`config.mk`:
```
export PLATFORM = asap7
export DESIGN_NAME = vga_fetch_sched_flat
export DESIGN_NICKNAME = d
export VERILOG_FILES = /design/src/rtl/vga_fetch_sched_if.sv /design/src/rtl/vga_fetch_sched.sv /design/src/flat_wrapper.sv
export SDC_FILE = /design/constraint.sdc
export NUM_CORES = 1
export LEC_CHECK = 0
export BUFFER_PORTS_ARGS = -buffer_cell BUFx2_ASAP7_75t_R
export CORE_UTILIZATION = 40
export CORNER = TC
export CTS_CLUSTER_SIZE = 12
export DETAILED_ROUTE_END_ITERATION = 6
export HOLD_SLACK_MARGIN = 2.0
export PLACE_DENSITY = 0.61
export SETUP_SLACK_MARGIN = 40.0
export SYNTH_ARGS = -nofsm -noshare
export SYNTH_HDL_FRONTEND = slang
export SYNTH_SLANG_ARGS = --single-unit
```
`constraint.sdc`:
```
# times in ps, capacitances in fF
create_clock -name clk -period 2450 [get_ports clk]
set_clock_uncertainty 5 [all_clocks]
set_input_delay 0 -clock clk [delete_from_list [all_inputs] [get_ports clk]]
set_output_delay 0 -clock clk [all_outputs]
set_load 2 [all_outputs]
```
`src/rtl/vga_fetch_sched_if.sv`:
```
// ----------------------------------------------------------------------------
// vga_fetch_sched_if
// Bus bundle between the line-fetch scheduler, the shared burst memory port
// and the single writer (CPU/DMA).
//   mem_req   scheduler -> memory  burst request
//   mem_addr  scheduler -> memory  burst start word address
//   mem_len   scheduler -> memory  burst length in words
//   mem_src   scheduler -> memory  0 = display fetch, 1 = writer
//   mem_ack   memory -> scheduler  request accepted (with mem_req high)
//   mem_done  memory -> scheduler  accepted burst finished (1-cycle pulse)
//   wr_req    writer -> scheduler  writer request, held until wr_gnt
//   wr_addr   writer -> scheduler  writer burst start address
//   wr_gnt    scheduler -> writer  writer burst accepted (1-cycle pulse)
// Modports: master = scheduler view, slave = memory/writer view.
// ----------------------------------------------------------------------------
interface vga_fetch_sched_if #(
  parameter int ADDR_W = 24
);
  logic              mem_req;
  logic [ADDR_W-1:0] mem_addr;
  logic [7:0]        mem_len;
  logic              mem_src;
  logic              mem_ack;
  logic              mem_done;
  logic              wr_req;
  logic [ADDR_W-1:0] wr_addr;
  logic              wr_gnt;

  modport master (
    output mem_req, mem_addr, mem_len, mem_src, wr_gnt,
    input  mem_ack, mem_done, wr_req, wr_addr
  );

  modport slave (
    input  mem_req, mem_addr, mem_len, mem_src, wr_gnt,
    output mem_ack, mem_done, wr_req, wr_addr
  );
endinterface

```
`src/rtl/vga_fetch_sched.sv`:
```
// ----------------------------------------------------------------------------
// vga_fetch_sched
// Schedules display line-buffer refills from the shared frame buffer and
// arbitrates the single burst memory port between display (strict priority)
// and one writer. A line fetch is triggered at the end of the active part of
// each line that is followed by another active line, and at the last line of
// the frame for line 0.
// Ports:
//   clk       pixel clock
//   rst_n     asynchronous reset, active-low
//   sx, sy    raster position from the timing generator
//   enable    1 = schedule display fetches
//   underrun  1-cycle pulse: a new line was triggered before the previous
//             line's fetch finished
//   bus       memory port and writer handshake (master side)
// ----------------------------------------------------------------------------
module vga_fetch_sched #(
  parameter int H_ACTIVE   = 1920,
  parameter int V_ACTIVE   = 1080,
  parameter int V_TOTAL    = 1125,
  parameter int LINE_WORDS = 240,
  parameter int BURST      = 16,
  parameter int ADDR_W     = 24,
  parameter int FB_BASE    = 0
) (
  input  logic                clk,
  input  logic                rst_n,
  input  logic [11:0]         sx,
  input  logic [10:0]         sy,
  input  logic                enable,
  output logic                underrun,
  vga_fetch_sched_if.master   bus
);

  localparam logic [7:0] NBURST = 8'(LINE_WORDS / BURST);

  typedef enum logic [1:0] {
    ST_IDLE = 2'd0,
    ST_REQ  = 2'd1,
    ST_WAIT = 2'd2
  } state_t;

  state_t            state_r, state_n;

  logic              mem_req_r,  mem_req_n;
  logic [ADDR_W-1:0] mem_addr_r, mem_addr_n;
  logic [7:0]        mem_len_r,  mem_len_n;
  logic              mem_src_r,  mem_src_n;
  logic              wr_gnt_r,   wr_gnt_n;
  logic              underrun_r;

  logic [7:0]        pending_r;
  logic [7:0]        idx_r;
  logic [10:0]       line_r;
  // Set while the burst in flight belongs to the line currently being fetched;
  // cleared when a retrigger or disable orphans it.
  logic              burst_counts_r;

  logic              trigger_s;
  logic [10:0]       trig_line_s;
  logic [10:0]       nxt_line_s;
  logic [7:0]        nxt_idx_s;
  logic [ADDR_W-1:0] disp_addr_s;
  logic              disp_avail_s;
  logic              launch_disp_s;
  logic              launch_wr_s;
  logic              done_counted_s;

  // Line-fetch trigger and the line it selects.
  always_comb begin
    trigger_s   = 1'b0;
    trig_line_s = 11'd0;
    if (enable && (sx == 12'(H_ACTIVE))) begin
      if (sy < 11'(V_ACTIVE - 1)) begin
        trigger_s   = 1'b1;
        trig_line_s = 11'(sy + 11'd1);
      end else if (sy == 11'(V_TOTAL - 1)) begin
        trigger_s   = 1'b1;
        trig_line_s = 11'd0;
      end else begin
        trigger_s   = 1'b0;
        trig_line_s = 11'd0;
      end
    end else begin
      trigger_s   = 1'b0;
      trig_line_s = 11'd0;
    end
  end

  // Display burst address; a trigger in this cycle is honoured immediately so
  // the writer cannot slip in ahead of a freshly triggered line.
  always_comb begin
    if (trigger_s) begin
      nxt_line_s = trig_line_s;
      nxt_idx_s  = 8'd0;
    end else begin
      nxt_line_s = line_r;
      nxt_idx_s  = idx_r;
    end
    disp_addr_s = ADDR_W'(FB_BASE)
                + ADDR_W'(nxt_line_s) * ADDR_W'(LINE_WORDS)
                + ADDR_W'(nxt_idx_s) * ADDR_W'(BURST);
    disp_avail_s   = enable && ((pending_r != 8'd0) || trigger_s);
    done_counted_s = (state_r == ST_WAIT) && bus.mem_done && burst_counts_r;
  end

  // Next-state and next-output logic for the port FSM.
  always_comb begin
    state_n       = state_r;
    mem_req_n     = mem_req_r;
    mem_addr_n    = mem_addr_r;
    mem_len_n     = mem_len_r;
    mem_src_n     = mem_src_r;
    wr_gnt_n      = 1'b0;
    launch_disp_s = 1'b0;
    launch_wr_s   = 1'b0;
    case (state_r)
      ST_IDLE: begin
        if (disp_avail_s) begin
          state_n       = ST_REQ;
          mem_req_n     = 1'b1;
          mem_addr_n    = disp_addr_s;
          mem_len_n     = 8'(BURST);
          mem_src_n     = 1'b0;
          launch_disp_s = 1'b1;
        end else if (bus.wr_req) begin
          state_n     = ST_REQ;
          mem_req_n   = 1'b1;
          mem_addr_n  = bus.wr_addr;
          mem_len_n   = 8'(BURST);
          mem_src_n   = 1'b1;
          launch_wr_s = 1'b1;
        end else begin
          state_n = ST_IDLE;
        end
      end
      ST_REQ: begin
        if (bus.mem_ack) begin
          state_n   = ST_WAIT;
          mem_req_n = 1'b0;
          wr_gnt_n  = mem_src_r;
        end else begin
          state_n = ST_REQ;
        end
      end
      ST_WAIT: begin
        if (bus.mem_done) begin
          state_n = ST_IDLE;
        end else begin
          state_n = ST_WAIT;
        end
      end
      default: begin
        state_n   = ST_IDLE;
        mem_req_n = 1'b0;
      end
    endcase
  end

  // FSM state and registered port outputs.
  always_ff @(posedge clk or negedge rst_n) begin
    if (!rst_n) begin
      state_r    <= ST_IDLE;
      mem_req_r  <= 1'b0;
      mem_addr_r <= '0;
      mem_len_r  <= 8'd0;
      mem_src_r  <= 1'b0;
      wr_gnt_r   <= 1'b0;
    end else begin
      state_r    <= state_n;
      mem_req_r  <= mem_req_n;
      mem_addr_r <= mem_addr_n;
      mem_len_r  <= mem_len_n;
      mem_src_r  <= mem_src_n;
      wr_gnt_r   <= wr_gnt_n;
    end
  end

  // Line fetch bookkeeping: reload on trigger wins over a same-cycle done.
  always_ff @(posedge clk or negedge rst_n) begin
    if (!rst_n) begin
      pending_r      <= 8'd0;
      idx_r          <= 8'd0;
      line_r         <= 11'd0;
      burst_counts_r <= 1'b0;
      underrun_r     <= 1'b0;
    end else begin
      underrun_r <= trigger_s && (pending_r != 8'd0);

      if (trigger_s) begin
        pending_r <= NBURST;
        idx_r     <= 8'd0;
        line_r    <= trig_line_s;
      end else if (!enable) begin
        pending_r <= 8'd0;
      end else if (done_counted_s) begin
        pending_r <= pending_r - 8'd1;
        idx_r     <= idx_r + 8'd1;
      end else begin
        pending_r <= pending_r;
      end

      if (launch_disp_s) begin
        burst_counts_r <= 1'b1;
      end else if (launch_wr_s || trigger_s || !enable) begin
        burst_counts_r <= 1'b0;
      end else begin
        burst_counts_r <= burst_counts_r;
      end
    end
  end

  assign bus.mem_req  = mem_req_r;
  assign bus.mem_addr = mem_addr_r;
  assign bus.mem_len  = mem_len_r;
  assign bus.mem_src  = mem_src_r;
  assign bus.wr_gnt   = wr_gnt_r;
  assign underrun     = underrun_r;

endmodule

```
`src/flat_wrapper.sv`:
```
// flat-port wrapper written by rule: the top's interface ports become plain ports
module vga_fetch_sched_flat 
#(
  parameter int H_ACTIVE   = 1920,
  parameter int V_ACTIVE   = 1080,
  parameter int V_TOTAL    = 1125,
  parameter int LINE_WORDS = 240,
  parameter int BURST      = 16,
  parameter int ADDR_W     = 24,
  parameter int FB_BASE    = 0
)
  (clk, rst_n, sx, sy, enable, underrun, bus_mem_req, bus_mem_addr, bus_mem_len, bus_mem_src, bus_wr_gnt, bus_mem_ack, bus_mem_done, bus_wr_req, bus_wr_addr);
  vga_fetch_sched_if #(.ADDR_W(ADDR_W)) bus_i ();
  input  logic clk;
  input  logic rst_n;
  input  logic [11:0] sx;
  input  logic [10:0] sy;
  input  logic enable;
  output logic underrun;
  output wire logic [$bits(bus_i.mem_req)-1:0] bus_mem_req;
  output wire logic [$bits(bus_i.mem_addr)-1:0] bus_mem_addr;
  output wire logic [$bits(bus_i.mem_len)-1:0] bus_mem_len;
  output wire logic [$bits(bus_i.mem_src)-1:0] bus_mem_src;
  output wire logic [$bits(bus_i.wr_gnt)-1:0] bus_wr_gnt;
  input wire logic [$bits(bus_i.mem_ack)-1:0] bus_mem_ack;
  input wire logic [$bits(bus_i.mem_done)-1:0] bus_mem_done;
  input wire logic [$bits(bus_i.wr_req)-1:0] bus_wr_req;
  input wire logic [$bits(bus_i.wr_addr)-1:0] bus_wr_addr;
  assign bus_mem_req = bus_i.mem_req;
  assign bus_mem_addr = bus_i.mem_addr;
  assign bus_mem_len = bus_i.mem_len;
  assign bus_mem_src = bus_i.mem_src;
  assign bus_wr_gnt = bus_i.wr_gnt;
  assign bus_i.mem_ack = bus_mem_ack;
  assign bus_i.mem_done = bus_mem_done;
  assign bus_i.wr_req = bus_wr_req;
  assign bus_i.wr_addr = bus_wr_addr;
  vga_fetch_sched #(.H_ACTIVE(H_ACTIVE), .V_ACTIVE(V_ACTIVE), .V_TOTAL(V_TOTAL), .LINE_WORDS(LINE_WORDS), .BURST(BURST), .ADDR_W(ADDR_W), .FB_BASE(FB_BASE)) u_core (.clk(clk), .rst_n(rst_n), .sx(sx), .sy(sy), .enable(enable), .underrun(underrun), .bus(bus_i));
endmodule
```
== Yosys cells after proc, flatten, opt, wreduce, memory -nomap -nowiden ==
Cells that the tools add are included.

* Register bits after elaboration: 66
* Output and inout bits: 36

* Add/sub/neg operators: 4
* Multiply operators: 1
* Magnitude comparators: 1
* Equal/unequal tests: 7
* Multiplexer cells: 36
* Bitwise operators: 1
* Reduce and logical (&&, ||, !) cells: 18

{| class="wikitable"
|+ Operators with widths
! operator !! count
|-
| 8-bit two-way mux || 9
|-
| 24-bit two-way mux || 2
|-
| 11-bit two-way mux || 3
|-
| 19-bit by 12-bit adder with 20-bit output || 1
|-
| 1-bit two-way mux || 17
|-
| 11-bit by 4-bit multiplier with 15-bit output (second input constant) || 1
|-
| 12-bit by 11-bit equality test with 1-bit output (second input constant) || 1
|-
| 11-bit by 1-bit adder with 11-bit output (second input constant) || 1
|-
| 11-bit equality test (second input constant) || 1
|-
| 11-bit < comparator (second input constant) || 1
|-
| 8-bit by 1-bit adder with 8-bit output (second input constant) || 1
|-
| 2-bit nonzero test || 4
|-
| 8-bit nonzero test || 1
|-
| 8-bit by 1-bit subtractor with 8-bit output (second input constant) || 1
|-
| 2-bit two-way mux || 3
|-
| 2-bit case mux with 3 select lines || 1
|-
| 1-bit logical AND || 5
|-
| 2-bit AND reduction || 2
|-
| 1-bit logical OR || 3
|-
| 3-bit by 1-bit != test with 1-bit output (second input constant) || 1
|-
| 3-bit by 2-bit != test with 1-bit output (second input constant) || 1
|-
| 1-bit case mux with 3 select lines || 1
|-
| 3-bit AND reduction || 1
|-
| 2-bit by 1-bit equality test with 1-bit output (second input constant) || 1
|-
| other kinds (5) || 5
|}

== Logic depth before layout (Yosys ltp) ==
* Depth after elaboration: 12
* Depth in mapped cells: 23
* Mapped depth without buffers: 22

== Worst setup path after synthesis ==
OpenSTA, ideal clock, no wires.

* Path kind: input to register
* Start point: in sx[1]
* End point: reg u_core.mem_addr_r[18], in the netlist u_core.bus.mem_addr[18]
* Library setup time: 22.4 ps
* Arrival: 771.0 ps
* Required time: 2,422.6 ps
* Setup slack: 1,651.6 ps
* Stages on the path: 19
* Path buffers: 1
* Cells stage by stage: OR4x1 OR4x1 OR4x1 OR3x1 BUFx2 OAI21x1 OA22x2 FAx1 FAx1 XNOR2x2 XNOR2x2 FAx1 OR3x1 OA211x2 AND5x1 MAJx2 OR5x1 OR4x1 NAND2x1

* Longest elaborated chain between the ends: 7
* Elaborated cells between the ends (all ways): 13
* Classes of those cells: add/sub (1); mul (1); eq/ne (1); mux (5); reduce/logical (5)

{| class="wikitable"
|+ RTL lines
! what !! RTL line !! RTL
|-
| start, declared || flat_wrapper.sv:16 || <nowiki>input logic [11:0] sx;</nowiki>
|-
| 12-bit by 11-bit equality test with 1-bit output (*) || vga_fetch_sched.sv:73 || <nowiki>if (enable && (sx == 12'(H_ACTIVE))) begin</nowiki>
|-
| 1-bit logical AND (*) || vga_fetch_sched.sv:73 ||
|-
| 11-bit two-way mux / 1-bit two-way mux (equally long branches) || vga_fetch_sched.sv:73 ||
|-
| 11-bit two-way mux / 1-bit logical OR (equally long branches) || vga_fetch_sched.sv:93, vga_fetch_sched.sv:103 ||
|-
| 11-bit by 4-bit multiplier with 15-bit output / 1-bit logical AND (equally long branches) || vga_fetch_sched.sv:101, vga_fetch_sched.sv:103 ||
|-
| 19-bit by 12-bit adder with 20-bit output / 2-bit nonzero test (equally long branches) || n/a ||
|-
| 24-bit two-way mux / 2-bit AND reduction (equally long branches) || n/a ||
|-
| end signal, assigned || vga_fetch_sched.sv:172 || <nowiki>mem_addr_r <= mem_addr_n;</nowiki>
|-
| end, declared || vga_fetch_sched.sv:46 || <nowiki>logic [ADDR_W-1:0] mem_addr_r, mem_addr_n;</nowiki>
|}

Mark *: on every way between the ends. The rest lies on a longest branch, timed or not.
A chain may end at the register's enable or synchronous reset.

== Worst setup path in the final report ==
* Start point: in sy[0]
* End point: reg u_core.mem_addr_r[18], in the netlist u_core.bus.mem_addr[18]

* Longest elaborated chain between the ends: 8
* Elaborated cells between the ends (all ways): 17
* Classes of those cells: add/sub (2); mul (1); order compare (1); eq/ne (1); mux (8); reduce/logical (4)

{| class="wikitable"
|+ RTL lines
! what !! RTL line !! RTL
|-
| start, declared || flat_wrapper.sv:17 || <nowiki>input logic [10:0] sy;</nowiki>
|-
| branches (longest 4 deep; another with 11-bit by 1-bit adder with 11-bit output) || n/a ||
|-
| 11-bit two-way mux (*) || vga_fetch_sched.sv:93 || <nowiki>if (trigger_s) begin</nowiki>
|-
| net u_core.nxt_line_s[3] || vga_fetch_sched.sv:61 || <nowiki>logic [10:0] nxt_line_s;</nowiki>
|-
| 11-bit by 4-bit multiplier with 15-bit output (*) || vga_fetch_sched.sv:101 || <nowiki>+ ADDR_W'(nxt_line_s) * ADDR_W'(LINE_WORDS)</nowiki>
|-
| 19-bit by 12-bit adder with 20-bit output (*) || vga_fetch_sched.sv:102 || <nowiki>+ ADDR_W'(nxt_idx_s) * ADDR_W'(BURST);</nowiki>
|-
| 24-bit two-way mux (*) || vga_fetch_sched.sv:119 || <nowiki>if (disp_avail_s) begin</nowiki>
|}

Mark *: on every way through the listed nets, which the timed path passes.

==> results_dict.tcl <==
set metrics [dict create \
    wl_m4_um 150 \
    core_area_um2 170 \
    seq_area_frac_synth_pct 32.2 \
    port_buffers 81 \
    async_reset_ff_share_pct 100 \
    via_per_inst 6.49 \
    drc 0 \
    cp.arrival_ps 864 \
    cts-hold-fix-buffers 88 \
    final_net_count 825 \
    die_area_um2 231 \
    fin_tns_setup_ps 0 \
    syn_to_final_growth_pct 26.3 \
    place_congestion 0.592 \
    hp-class "primary input to async pin" \
    cts_tree "done" \
    cts_sinks 59 \
    ios 89 \
    synth_top_cells_by_area "DFFASRHQNx1, XNOR2x2, FAx1" \
    min_period_over_period_pct 33.7 \
    dpl.hpwl_um 1110 \
    worstMarginPinSlew_ps 263 \
    cts_buffer_depth 2 \
    ys_ff_latch 59 \
    wl_m3_um 722 \
    cts.reportedPaths.clkPinSlew_ps 22 \
    start_util_pct 40.9 \
    num_rows 48 \
    slew_headroom_pct 17.8 \
    finalHoldViolations 0 \
    h-tree-depth 3 \
    layout_commonest_cell "BUFx2" \
    clock_latency_ps 63 \
    vias 5537 \
    crit_required_ps 2489 \
    leakage_uw 0.0760 \
    finalWorstSetupSlack_ps 1625 \
    wl_um 1480 \
    grt_max_degree 60 \
    drtPass1Iterations 4 \
    synth.distinct_cells 37 \
    path_class "primary input to flip-flop" \
    rsz0062_at_grt "no" \
    wl_m2_um 558 \
    synth_cells 527 \
    final_cell_mix "BUFx2, INVx1, DFFASRHQNx1, TIEHIx1, AO21x1" \
    yosysWarnings 1 \
    cts_resized 0 \
    whs_ps 1.57 \
    drt_iter0_drc 94 \
    overflow 0 \
    netlist_area_um2 69.5 \
    setup_violations 0 \
    cts_setup_buffers 0 \
    worst_setup_path_start_kind "primary input" \
    drive_above_1_share_pct 41.6 \
    ant_nets 0 \
    place_ws_ps 1563 \
    critPathCaptureType "flip-flop" \
    avgRoutedWirePerCell_um 1.74 \
    vdd_ir_drop_max_mv 0.312 \
    status "completed" \
    syn_avg_cell_area_um2 0.132 \
    drv_cap 0 \
    fmax_mhz 1210 \
    cts_root_buf "BUFx4" \
    yosysTopAreaCell "DFFASRHQNx1" \
    worstPathMaxFanout 10 \
    grt_pass1_wl_um 2470 \
    grt_pass1_vias 5455 \
    die-height_um 15.2 \
    final_util_pct 51.6 \
    numCtsBuffers 9 \
    top_layer_used "M5" \
    timing.final.crit_period_ps 825 \
    grt_usage_pct 8.14 \
    synth_ff_type "DFFASRHQNx1" \
    power.density_nw_per_um2 1140 \
    n_antenna_cell 0 \
    synth_top_area_share_pct 32.2 \
    die_w_um 15.2 \
    slew_viol_final 0 \
]
-- synth_stat cells, types with 16 or more instances --
| master | n |
|---|---|
| AO21x1 | 41 |
| BUFx2 | 24 |
| NOR2x1 | 18 |
| OR3x1 | 23 |
| INVx1 | 79 |
| FAx1 | 20 |
| AND3x1 | 35 |
| OR2x2 | 16 |
| XNOR2x2 | 32 |
| NAND2x1 | 22 |
| AND2x2 | 20 |
| DFFASRHQNx1 | 59 |
-- state kept, by name, summed over array words and instances (netlist names), 2 cells and up --
| signal | cells |
|---|---|
| u_core.bus.mem_addr | 24 |
| u_core.line_r | 11 |
| u_core.idx_r | 8 |
| u_core.pending_r | 8 |
| u_core.state_r | 2 |
-- path summary, 6_finish.rpt --
path	startpoint	end	slack [ps]	depth (start not counted)
worst max-delay path	sy[0]	u_core.bus.mem_addr[18]$_DFFE_PN0P_	1625	22
worst min-delay path	rst_n	u_core.bus.mem_addr[4]$_DFFE_PN0P_	2	2
worst max register to register	u_core.line_r[3]$_DFF_PN0_	u_core.bus.mem_addr[18]$_DFFE_PN0P_	1667	17
worst min register to register	u_core.bus.mem_addr[7]$_DFFE_PN0P_	u_core.bus.mem_addr[7]$_DFFE_PN0P_	53	1
max in group asynchronous	rst_n	u_core.line_r[7]$_DFF_PN0_	2389	2
min in group clk	bus_wr_addr[4]	u_core.bus.mem_addr[4]$_DFFE_PN0P_	5	5
-- metal layers --
metal,up-vias,GRT usage (%)
M1,2134,-
M2,3036,18.3
M3,319,16.3
M4,48,2.28
M5,0,2.89
M6,0,0
M7,-,0
-- worst max-delay path, stage by stage --
cell and delay (ps):
BUFx2 13, BUFx2 24, AND3x1 38, AND4x1 39, AO211x2 41, NOR2x2 24, OAI21x1 49, INVx1 45
FAx1 62, FAx1 86, INVx1 25, OA211x2 50, OR3x1 32, XNOR2x2 34, FAx1 38, OR3x1 39
OA211x2 37, AND5x1 31, MAJx2 35, OR5x1 59, OR4x1 44, NAND2x1 14
-- layout make-up --
class	instances	area (um^2)
fill	920	82.2
multi-input combinational	363	41.9
sequential	59	22.4
timing repair buffer	174	12.7
inverter	79	3.46
tie	66	2.89
tap	96	2.80
clock buffer	13	1.55
clock inverter	3	0.233
-- logic make-up (layout without fill, tap and decap cells) --
group | count (synthesis) | count (layout) | synth area share [%]
flip-flops | 59 | 59 | 32.2
buffers and inverters | 103 | 269 | 7.49
AO/OA/AOI/OAI | 122 | 122 | 20.0
other | 2 | 66 | 0.126
XOR/XNOR | 45 | 45 | 10.4
adder cells (fa/ha/maj) | 30 | 30 | 7.76
AND/OR/NAND/NOR | 166 | 166 | 22.1
-- per-stage QoR --
stage | area [um^2] | cells | power (uW)
global route | 87.8 | 853 | 104
CTS | 87.5 | 848 | 100
detailed placement | 79.3 | 744 | 72.7
finish | 87.8 | 853 | 99.9
floorplan | 72.3 | 591 | 61.5
global placement | 79.3 | 744 | 72.2
-- power breakdown --
part	internal, uW	leakage, uW	switching (uW)
combinational	19.8	0.0632	20.0
sequential	34.1	0.0106	3.14
clock	11.9	0.00218	10.9
(Power assumes the default switching activity.)
